===== config.mk =====
export PLATFORM = ihp-sg13g2
export DESIGN_NAME = sine_quarter_reader
export DESIGN_NICKNAME = d
export VERILOG_FILES = /design/src/rtl/sine_quarter_reader.sv
export SDC_FILE = /design/constraint.sdc
export NUM_CORES = 1
export LEC_CHECK = 0
export BUFFER_PORTS_ARGS = -buffer_cell sg13g2_buf_2
export CAP_MARGIN = 40
export CORE_MARGIN = 20
export CORE_UTILIZATION = 56
export CTS_CLUSTER_DIAMETER = 50
export DETAILED_ROUTE_END_ITERATION = 10
export HOLD_SLACK_MARGIN = 0.05
export PLACE_DENSITY = 0.88
export SETUP_SLACK_MARGIN = 0.4
export SLEW_MARGIN = 15
export SYNTH_ARGS = -nofsm -noshare
export SYNTH_HDL_FRONTEND = slang
export SYNTH_SLANG_ARGS = --single-unit

===== constraint.sdc =====
create_clock -name clk -period 1.6 [get_ports clk]
set_input_delay 0.24 -clock clk [delete_from_list [all_inputs] [get_ports clk]]
set_output_delay 0.24 -clock clk [all_outputs]
set_load 0.02 [all_outputs]

===== src/rtl/sine_quarter_reader.sv =====
// Full-wave sine sample generator driven by a quarter-wave ROM: a tick divider
// advances a phase accumulator, which is folded into a ROM address plus sign.
module sine_quarter_reader #(
  parameter int ROM_DEPTH = 64,
  parameter int ROM_WIDTH = 8,
  parameter int CNT_DIV   = 10,
  localparam int ADDRW    = $clog2(4 * ROM_DEPTH),
  localparam int AW       = $clog2(ROM_DEPTH)
) (
  input  logic                 clk,
  input  logic                 rst,
  input  logic                 en,
  input  logic [ADDRW-1:0]     step,
  output logic [AW-1:0]        rom_addr,
  input  logic [ROM_WIDTH-1:0] rom_data,
  output logic [ROM_WIDTH:0]   sample,
  output logic                 sample_valid,
  output logic                 phase_wrap
);

  localparam int CW = (CNT_DIV > 1) ? $clog2(CNT_DIV) : 1;
  localparam logic [CW-1:0] CNT_LAST = CW'(CNT_DIV - 1);

  logic [CW-1:0]    cnt;
  logic [ADDRW-1:0] phase;
  logic             negate;
  logic             pending;

  logic             tick;
  logic [ADDRW:0]   phase_sum;
  logic [ADDRW-1:0] next_phase;
  logic             carry;
  logic [1:0]       quad;
  logic [AW-1:0]    idx;
  logic [AW-1:0]    next_addr;
  logic [ROM_WIDTH:0] magnitude;

  always_comb begin
    tick       = en && (cnt == CNT_LAST);
    phase_sum  = {1'b0, phase} + {1'b0, step};
    next_phase = phase_sum[ADDRW-1:0];
    carry      = phase_sum[ADDRW];
    quad       = next_phase[ADDRW-1:ADDRW-2];
    idx        = next_phase[AW-1:0];
    // Odd quadrants walk the table backwards; the half-sample offset of the
    // table means a plain mirror needs no endpoint correction.
    next_addr  = quad[0] ? (AW'(ROM_DEPTH - 1) - idx) : idx;
    magnitude  = {1'b0, rom_data};
  end

  always_ff @(posedge clk) begin
    if (rst) begin
      cnt          <= '0;
      phase        <= '0;
      rom_addr     <= '0;
      negate       <= 1'b0;
      pending      <= 1'b0;
      sample       <= '0;
      sample_valid <= 1'b0;
      phase_wrap   <= 1'b0;
    end else begin
      // The ROM read launched on a tick always completes one edge later,
      // even if en has dropped in between.
      pending      <= tick;
      sample_valid <= pending;
      phase_wrap   <= tick && carry;
      if (en) begin
        cnt <= tick ? '0 : cnt + 1'b1;
      end
      if (tick) begin
        phase    <= next_phase;
        rom_addr <= next_addr;
        negate   <= quad[1];
      end
      if (pending) begin
        sample <= negate ? -magnitude : magnitude;
      end
    end
  end

endmodule


==> results_dict.tcl, run 1 <==
set metrics [dict create \
    antenna_found_initial 0 \
    p_total_mw 1.50 \
    seq_area_frac_synth 0.434 \
    powerDensity_nw_per_um2 343 \
    hold_path.class "primary input to flop" \
    taps 0 \
    diodes 0 \
    seqPwrFrac 0.681 \
    gr-total-overflow 0 \
    worstMarginPinSlew_ps 282 \
    peakVddDrop_uv 1850 \
    gp_congestion 0.484 \
    die_w_um 118 \
    period_minus_slack_ps 1450 \
    rsz0062_at_grt "true" \
    row_count 19 \
    root_buffer "buf_4" \
    path_clk_slew_ps 40 \
    maxCapViolCount 0 \
    numCtsBuffers 9 \
    dr.first_iter.drc_count 101 \
    finalSetupViolations 0 \
    grt_pass1_wl_mm 10.8 \
    first_pass_iters 6 \
    post-route-period-util 0.904 \
    grt_busiest_layer "Metal2" \
    drcViolationCount 0 \
    gr-usage-metal3 0.0965 \
    synthMuxAreaShare 0.0214 \
    drive_above_1_share 0.202 \
    ant_nets 0 \
    synth_top_area_share 0.434 \
    yosysWarnings 1 \
    drt-vias-per-instance 5.56 \
    fp.coreArea_sq_um 5550 \
    synth_comb_area_leader "simple AND/OR/NAND/NOR gates" \
    grt_use_total 0.0700 \
    use_metal2 0.197 \
    relSlewSlack 0.887 \
    combPwrFrac 0.061 \
    fillers 227 \
    synth.distinct_cells 29 \
    nNetsFinal 356 \
    area_delta_synth_final_pct 29.3 \
    pwr-share-clk 0.258 \
    synth_area_leaders "dfrbpq_1 43%, xnor2_1 6.9%, nand2_1 6.6%" \
    p_sw_uw 238 \
    cts_buffer_depth 2 \
    hold_viol_final 0 \
    portBuffers 35 \
    hold_buffers 0 \
    synth_compound_area_frac 0.144 \
    outcome "finished clean" \
    netlist_instances 229 \
    dp_hpwl_mm 4.90 \
    timing.hold.ws_ps 223 \
    grtUsagemetal4 0 \
    synth_area_sq_um 3390 \
    total_leakage_power_nw 98.5 \
    avgSynthCellArea_sq_um 14.8 \
    wl_per_cell_um 20.3 \
    synth.most_common_cell "nand2_1" \
    io_pins 36 \
    fmax_mhz 692 \
    clock_latency_ps 220 \
    critPathKind "flop to flop" \
    drv_slew 0 \
    dr_total_vias 1875 \
    dieArea_sq_um 13900 \
    required_ps 1680 \
    final_cells 337 \
    p_int_mw 1.26 \
    metal4WireLength_um 189 \
    yosysTopAreaCell "dfrbpq_1" \
    metal3_length_mm 2.71 \
    die_y_um 118 \
    initial_core_util 0.610 \
    finalWirelength_mm 6.84 \
    synth_top_cells_by_count "31 x nand2_1, 30 x dfrbpq_1, 29 x nor2_1, 21 x o21ai_1, 20 x a21oi_1" \
    finalClockSkew_ps 4.15 \
    switching_share 0.159 \
    worstPathMaxFanout 5 \
    wl_metal2_mm 3.93 \
    tritoncts "built" \
    grt_pass1_vias 1842 \
    htreeDepth 3 \
    synth_simple_gate_area_share 0.264 \
    dp.cells 299 \
    worst_setup_path_start_kind "flop" \
    rrSetupSlack_ps 150 \
    fanout_violations 0 \
    synth-xor-area-share 0.103 \
    cp-end-kind "flop" \
    cts.sinks 30 \
    grt_max_degree 9 \
    critPathArrivalTime_ps 1530 \
    ys.flop_type "dfrbpq_1" \
    pre_cts_ws_ps -11.3 \
    ys_seq_elements 30 \
    worst_slack_ps 154 \
]
-- timing repair --
action / 4_1_cts / 5_1_grt
endpoints found under the hold margin: 0 / 0
setup buffers: 22 / 5
pin swaps: 21 / 17
resized for setup: 14 / 4
endpoints found under the setup margin: 11 / 14
-- path summary, 6_finish.rpt --
| check | start | to | depth (start not counted) |
|---|---|---|---|
| hold / removal | rom_data[0] | sample[0]$_SDFFE_PP0P_ | 3 |
| hold reg to reg | rom_addr[0]$_SDFFE_PP0P_ | rom_addr[0]$_SDFFE_PP0P_ | 2 |
| setup / recovery | phase[1]$_SDFFE_PP0P_ | rom_addr[1]$_SDFFE_PP0P_ | 11 |
| setup reg to reg | phase[1]$_SDFFE_PP0P_ | rom_addr[1]$_SDFFE_PP0P_ | 11 |
-- layout make-up --
| type | instances | area (sq um) | share of cell area |
|---|---|---|---|
| multi-input cells | 181 | 1870 | 0.427 |
| flip-flops and latches | 30 | 1480 | 0.337 |
| repair buffers | 77 | 631 | 0.144 |
| tie cells | 30 | 218 | 0.0498 |
| clock buffers | 9 | 131 | 0.0299 |
| inverters | 8 | 43.5 | 0.00995 |
| clock inverters | 2 | 10.9 | 0.00249 |
-- sequential cells by signal, summed over array words and instances, names as in the netlist --
signal        cells
cnt               4
pending           1
phase             8
phase_wrap        1
rom_addr          6
sample            9
sample_valid      1
-- per-layer routing --
layer	part of all wire	vias to the layer above
Metal2	0.58	838
Metal4	0.028	2
Metal1	-	989
Metal3	0.40	46
Metal5	0.00029	-
-- layout by cell type (no fill, tap or decap), types with 9 or more instances in the layout --
master and instances:
dfrbpq_1 27, tiehi 30, buf_2 40, buf_1 37
buf_4 9, xnor2_1 16, nor2_1 26, inv_1 10
nand2_1 29, a21oi_1 17, o21ai_1 21
-- power groups by stage --
| stage | clock (mW) | combinational [mW] | sequential [mW] |
|---|---|---|---|
| finish | 0.388 | 0.0916 | 1.02 |
| global route | 0.435 | 0.101 | 1.02 |
| global placement | 0 | 0.0781 | 1.03 |
| detailed placement | 0 | 0.0796 | 1.03 |
| CTS | 0.398 | 0.0849 | 1.02 |
| floorplan | 0 | 0.0465 | 1.03 |
-- through the flow --
| stage | util | TNS (ps) | instance area, sq um |
|---|---|---|---|
| floorplan | - | 0 | 3600 |
| global placement | 0.714 | 0 | 3960 |
| detailed placement | 0.714 | -11.3 | 3960 |
| CTS | 0.780 | 0 | 4330 |
| global route | 0.788 | 0 | 4380 |
| finish | 0.788 | 0 | 4380 |
-- critical path, stage by stage (launching register included) --
cell and delay [ps]:
dfrbpq_2 200, a22oi_1 120, buf_2 120, nor2_2 30, a221oi_1 150, buf_2 140
o21ai_1 90, buf_2 110, a21oi_2 100, buf_1 110, nor3_2 40, nor4_2 110
-- cell families after synthesis --
logic type | after synthesis
XOR/XNOR | 24
AND/OR/NAND/NOR | 103
other | 1
multiplexers | 4
buffers and inverters | 17
flip-flops | 30
AO/OA/AOI/OAI | 50
Note: power is estimated with default switching activity, not from simulation.
==> run 2: changes to the inputs <==
--- a/config.mk
+++ b/config.mk
@@ -5,14 +5,15 @@
 export SDC_FILE = /design/constraint.sdc
 export NUM_CORES = 1
 export LEC_CHECK = 0
+export ABC_AREA = 1
 export BUFFER_PORTS_ARGS = -buffer_cell sg13g2_buf_2
 export CAP_MARGIN = 40
 export CORE_MARGIN = 20
-export CORE_UTILIZATION = 56
+export CORE_UTILIZATION = 55
 export CTS_CLUSTER_DIAMETER = 50
 export DETAILED_ROUTE_END_ITERATION = 10
 export HOLD_SLACK_MARGIN = 0.05
-export PLACE_DENSITY = 0.88
+export PLACE_DENSITY = 0.78
 export SETUP_SLACK_MARGIN = 0.4
 export SLEW_MARGIN = 15
 export SYNTH_ARGS = -nofsm -noshare
==> results_dict.tcl, run 2 <==
set metrics [dict create \
    outcome "finished clean" \
    grt_pass1_wl_mm 8.63 \
    mostFrequentLayoutCells "39 x buf_2, 30 x tiehi, 29 x nand2_1" \
    period_minus_slack_ps 1360 \
    worstPathMaxFanout 2 \
    ys.flop_type "dfrbpq_1" \
    synth.distinct_cells 17 \
    gp_congestion 0.522 \
    drcViolationCount 0 \
    ant_nets 0 \
    critPathKind "flop to flop" \
    total_leakage_power_nw 90.8 \
    metal4WireLength_um 180 \
    worst_path_max_delay_cell "dfrbpq_2" \
    portBuffers 35 \
    layout_commonest_cell "buf_2" \
    diodes 0 \
    crit_family "buffers and inverters" \
    antenna_found_initial 0 \
    finalClockSkew_ps 9.72 \
    hold_buffers 0 \
    switching_share 0.148 \
    finalSetupViolations 0 \
    grt_pass1_vias 1478 \
    tns_ps 0 \
    reg2reg_depth 14 \
    area_delta_synth_final_pct 30.1 \
    critPathArrivalTime_ps 1460 \
    avgSynthCellArea_sq_um 14.8 \
    dieArea_sq_um 12800 \
    top_regs "sample x9, phase x8, rom_addr x6" \
    pwr-share-clk 0.261 \
    die_w_um 113 \
    netlist_instances 199 \
    maxCapViolCount 0 \
    grt_max_degree 9 \
    wl_per_cell_um 17.8 \
    worstMarginPinSlew_ps 169 \
    finalWirelength_mm 5.32 \
    hold_viol_final 0 \
    row_count 18 \
    dr.first_iter.drc_count 100 \
    largest_register "sample" \
    holdPathStages 2 \
    synth.most_common_cell "nand2_1" \
    p_sw_uw 217 \
    cp_common_cell "buf_1" \
    grt_use_total 0.0627 \
    synth_area_leaders "dfrbpq_1 50%, a21oi_1 8.3%, nand2_1 7.9%" \
    rsz0062_at_grt "true" \
    ys_seq_elements 30 \
    yosysTopAreaCell "dfrbpq_1" \
    clock_latency_ps 220 \
    crit_cells 14 \
    yosysWarnings 1 \
    seqPwrFrac 0.693 \
    tritoncts "built" \
    drv_slew 0 \
    synth_top_cells_by_count "32 x nand2_1, 30 x dfrbpq_1, 27 x a21oi_1, 22 x o21ai_1, 19 x inv_1" \
    timing.hold.ws_ps 194 \
    peakVddDrop_uv 7550 \
    relSlewSlack 0.933 \
    dp_hpwl_mm 4.03 \
    seq_area_frac_synth 0.499 \
    metal3_length_mm 2.18 \
    taps 0 \
    required_ps 1700 \
    cts.sinks 30 \
    dr_total_vias 1481 \
    path_clk_slew_ps 40 \
    fmax_mhz 735 \
    post-route-period-util 0.850 \
    powerDensity_nw_per_um2 384 \
    die_y_um 113 \
    p_int_mw 1.25 \
    initial_core_util 0.594 \
    largest_register_ffs 9 \
    wl_metal2_mm 2.96 \
    synth_top_area_share 0.499 \
    hold_path.class "primary input to flop" \
    numCtsBuffers 9 \
    cp-end-kind "flop" \
    first_pass_iters 4 \
    max_stage_delay_ps 190 \
    fanout_violations 0 \
    cp_num_buf_inv 7 \
    fp.coreArea_sq_um 4960 \
    drive_above_1_share 0.224 \
    synth_area_sq_um 2950 \
    root_buffer "buf_4" \
    cts_buffer_depth 2 \
    htreeDepth 3 \
    nNetsFinal 318 \
    io_pins 36 \
    combPwrFrac 0.046 \
    drt-vias-per-instance 4.95 \
    gr-total-overflow 0 \
    crit_chain "nand2_2 > o21ai_1 > buf_1 > buf_1 > buf_1 > buf_1 > buf_2 > buf_1 > buf_1 > xnor2_1 > nor2_2 > a21oi_2 > nor2b_2 > nor2_1" \
    worst_setup_path_start_kind "flop" \
]
[run 2: changes by cell type after synthesis, sizes merged, moves of 4 or more]
cell / delta
nor3: -5
nand2: +9
a21oi: +7
xnor2: -8
nor2: -10
inv: +11
mux2: -4
nand3: -4
[run 2: worst paths after layout]
kind | from | endpoint | slack [ps]
setup / recovery | phase[0]$_SDFFE_PP0P_ | rom_addr[2]$_SDFFE_PP0P_ | 240
hold / removal | rst | phase[0]$_SDFFE_PP0P_ | 190
setup reg to reg | phase[0]$_SDFFE_PP0P_ | rom_addr[2]$_SDFFE_PP0P_ | 240
hold reg to reg | cnt[2]$_SDFFE_PP0P_ | cnt[2]$_SDFFE_PP0P_ | 290
[run 2: kinds of logic after synthesis]
group	count (synthesis)	synth area share
XOR/XNOR	17	0.0837
AND/OR/NAND/NOR	76	0.212
buffers and inverters	26	0.0523
AO/OA/AOI/OAI	49	0.151
other	1	0.00246
flip-flops	30	0.499
[run 2: power groups by stage]
| stage | combinational [mW] | clock (mW) | sequential, mW |
|---|---|---|---|
| 6_report | 0.0680 | 0.384 | 1.02 |
| 5_1_grt | 0.0760 | 0.426 | 1.02 |
| 4_1_cts | 0.0658 | 0.391 | 1.02 |
| 3_5_place_dp | 0.0647 | 0 | 1.03 |
| 3_3_place_gp | 0.0639 | 0 | 1.03 |
| 2_1_floorplan | 0.0374 | 0 | 1.03 |
[run 2: metrics by stage]
step / util / total power [mW] / instance area [sq um] / instances / setup WS (ps)
4_1_cts: 0.761 / 1.48 / 3780 / 295 / 314
3_5_place_dp: 0.706 / 1.10 / 3500 / 267 / 140
2_1_floorplan: - / 1.07 / 3160 / 228 / 233
5_1_grt: 0.772 / 1.52 / 3830 / 299 / 134
6_report: 0.772 / 1.47 / 3830 / 299 / 240
3_3_place_gp: 0.706 / 1.09 / 3500 / 267 / 183
[run 2: layout make-up]
class	instances	area, sq um
Sequential cell	30	1480
Multi-Input combinational cell	142	1340
Fill cell	228	1130
Timing Repair Buffer	67	557
Tie cell	30	218
Clock buffer	9	131
Inverter	19	103
Clock inverter	2	10.9
[run 2: what timing repair did]
action | CTS | global route
setup buffers | 17 | 4
pin swaps | 10 | 8
resized for setup | 5 | 8
endpoints found under the setup margin | 9 | 12
[run 2: routing by layer]
layer,part of all wire,global-route usage,vias to the layer above
Metal5,0,0,-
Metal4,0.034,0,0
Metal2,0.56,0.169,616
Metal3,0.41,0.0916,30
Metal1,-,-,835
[run 2: worst register-to-register path, stage by stage (launching register included)]
cell and delay, ps:
dfrbpq_2 190, nand2_2 50, o21ai_1 140, buf_1 100
buf_1 60, buf_1 70, buf_1 60, buf_2 70
buf_1 60, buf_1 80, xnor2_1 100, nor2_2 60
a21oi_2 60, nor2b_2 100, nor2_1 40
==> run 3: changes to the inputs <==
--- a/config.mk
+++ b/config.mk
@@ -5,15 +5,15 @@
 export SDC_FILE = /design/constraint.sdc
 export NUM_CORES = 1
 export LEC_CHECK = 0
-export ABC_AREA = 1
+export ABC_AREA = 0
 export BUFFER_PORTS_ARGS = -buffer_cell sg13g2_buf_2
 export CAP_MARGIN = 40
 export CORE_MARGIN = 20
-export CORE_UTILIZATION = 55
+export CORE_UTILIZATION = 51
 export CTS_CLUSTER_DIAMETER = 50
 export DETAILED_ROUTE_END_ITERATION = 10
 export HOLD_SLACK_MARGIN = 0.05
-export PLACE_DENSITY = 0.78
+export PLACE_DENSITY = 0.74
 export SETUP_SLACK_MARGIN = 0.4
 export SLEW_MARGIN = 15
 export SYNTH_ARGS = -nofsm -noshare
==> constraint.sdc (replaced) <==
create_clock -name clk -period 1.1 [get_ports clk]
set_input_delay 0.165 -clock clk [delete_from_list [all_inputs] [get_ports clk]]
set_output_delay 0.165 -clock clk [all_outputs]
set_load 0.02 [all_outputs]
==> results_dict.tcl, run 3 (synthesized netlist as in run 1, its figures left out) <==
set metrics [dict create \
    outcome "finished, violations left" \
    violations "negative setup slack" \
    area_delta_synth_final_pct 49.5 \
    clock_latency_ps 220 \
    dr_total_vias 1945 \
    design_area_sq_um 5060 \
    relSlewSlack 0.915 \
    hold_viol_final 0 \
    layout_commonest_cell "buf_1" \
    top_regs "sample x9, phase x8, rom_addr x6" \
    grt_use_total 0.0705 \
    finalWirelength_mm 7.36 \
    metal4WireLength_um 194 \
    io_pins 36 \
    antenna_found_initial 0 \
    tritoncts "built" \
    cts.sinks 30 \
    taps 0 \
    dp_hpwl_mm 5.33 \
    regArea_sq_um 1510 \
    row_count 20 \
    period_minus_slack_ps 1390 \
    worstMarginPinSlew_ps 214 \
    largest_register "sample" \
    critPathArrivalTime_ps 1480 \
    gr-total-overflow 0 \
    post-route-period-util 1.26 \
    finalSetupViolations 11 \
    worst_setup_path_start_kind "flop" \
    required_ps 1190 \
    ant_nets 0 \
    fanout_violations 0 \
    largest_register_ffs 9 \
    p_total_mw 2.29 \
    worst_slack_ps -289 \
    hold_path.class "primary input to flop" \
    drive_above_1_share 0.308 \
    initial_core_util 0.552 \
    portBuffers 35 \
    dpl_cell_area_sq_um 4320 \
    path_clk_slew_ps 40 \
    dr.first_iter.drc_count 71 \
    metal3_length_mm 2.91 \
    drt-vias-per-instance 5.21 \
    wl_metal2_mm 4.26 \
    die_y_um 121 \
    wl_per_cell_um 19.7 \
    fmax_mhz 720 \
    first_pass_iters 4 \
    finalClockSkew_ps 10.1 \
    fp.coreArea_sq_um 6130 \
    peakVddDrop_uv 5840 \
    dp.cells 339 \
    cp-end-kind "flop" \
    grt_max_degree 9 \
    multi_input_area_sq_um 1920 \
    diodes 0 \
    root_buffer "buf_4" \
    drcViolationCount 0 \
    critPathKind "flop to flop" \
    final_cells 373 \
    maxCapViolCount 0 \
    grt_pass1_vias 1914 \
    mostFrequentLayoutCells "57 x buf_1, 35 x buf_2, 30 x tiehi" \
    powerDensity_nw_per_um2 452 \
    total_leakage_power_nw 107 \
    cts_buffer_depth 2 \
    rsz0062_at_grt "true" \
    htreeDepth 3 \
    tns_ps -2620 \
    grt_pass1_wl_mm 11.4 \
    numCtsBuffers 9 \
    timing.hold.ws_ps 127 \
    nNetsFinal 389 \
    die_w_um 121 \
    top_layer_used "Metal4" \
    dieArea_sq_um 14800 \
    worstPathMaxFanout 4 \
    drv_slew 0 \
    gp_congestion 0.479 \
    fillers 249 \
]
[run 3: worst max-delay path, stage by stage, from the launching register on]
cell	delay, ps
dfrbpq_2	190
a22oi_1	130
buf_1	110
nor2_2	40
a221oi_1	190
buf_2	140
buf_1	80
xnor2_1	90
nand2_1	70
a221oi_1	160
nor4_2	70
[run 3: cell type report]
cell class                      instances  area share
Tie cell                               30      0.0430
Inverter                                8     0.00932
Multi-Input combinational cell        181       0.379
Clock buffer                           12      0.0301
Sequential cell                        30       0.298
Timing Repair Buffer                  110       0.239
Clock inverter                          2     0.00215
[run 3: metal layers]
metal   track usage  up-vias
Metal3        0.105       38
Metal1            -     1060
Metal5            0        -
Metal2        0.187      847
Metal4            0        0
[run 3: metrics by stage]
step	utilization	worst slack [ps]
after floorplan	-	-271
after global placement	0.705	-310
after detailed placement	0.705	-363
after CTS	0.766	-286
after global routing	0.825	-395
final	0.825	-289
[run 3: final timing paths]
path	start	end	slack [ps]	cells past startpoint
worst max register to register	phase[0]$_SDFFE_PP0P_	rom_addr[4]$_SDFFE_PP0P_	-290	10
worst min register to register	rom_addr[0]$_SDFFE_PP0P_	rom_addr[0]$_SDFFE_PP0P_	320	2
worst max-delay path	phase[0]$_SDFFE_PP0P_	rom_addr[4]$_SDFFE_PP0P_	-290	10
worst min-delay path	rst	phase[5]$_SDFFE_PP0P_	130	2
[run 3: report_power, final]
| group | switching, mW | internal [mW] | total, mW |
|---|---|---|---|
| logic | 0.0922 | 0.0796 | 0.172 |
| registers | 0.00325 | 1.49 | 1.49 |
| clock network | 0.292 | 0.335 | 0.627 |
[run 3: timing repair]
action | in CTS | in global routing
setup buffers | 13 | 7
hold buffers | 0 | 0
endpoints found under the setup margin | 25 | 42
endpoints found under the hold margin | 0 | 0
gates resized for setup | 20 | 45
gates cloned | 0 | 0
pin swaps | 24 | 25
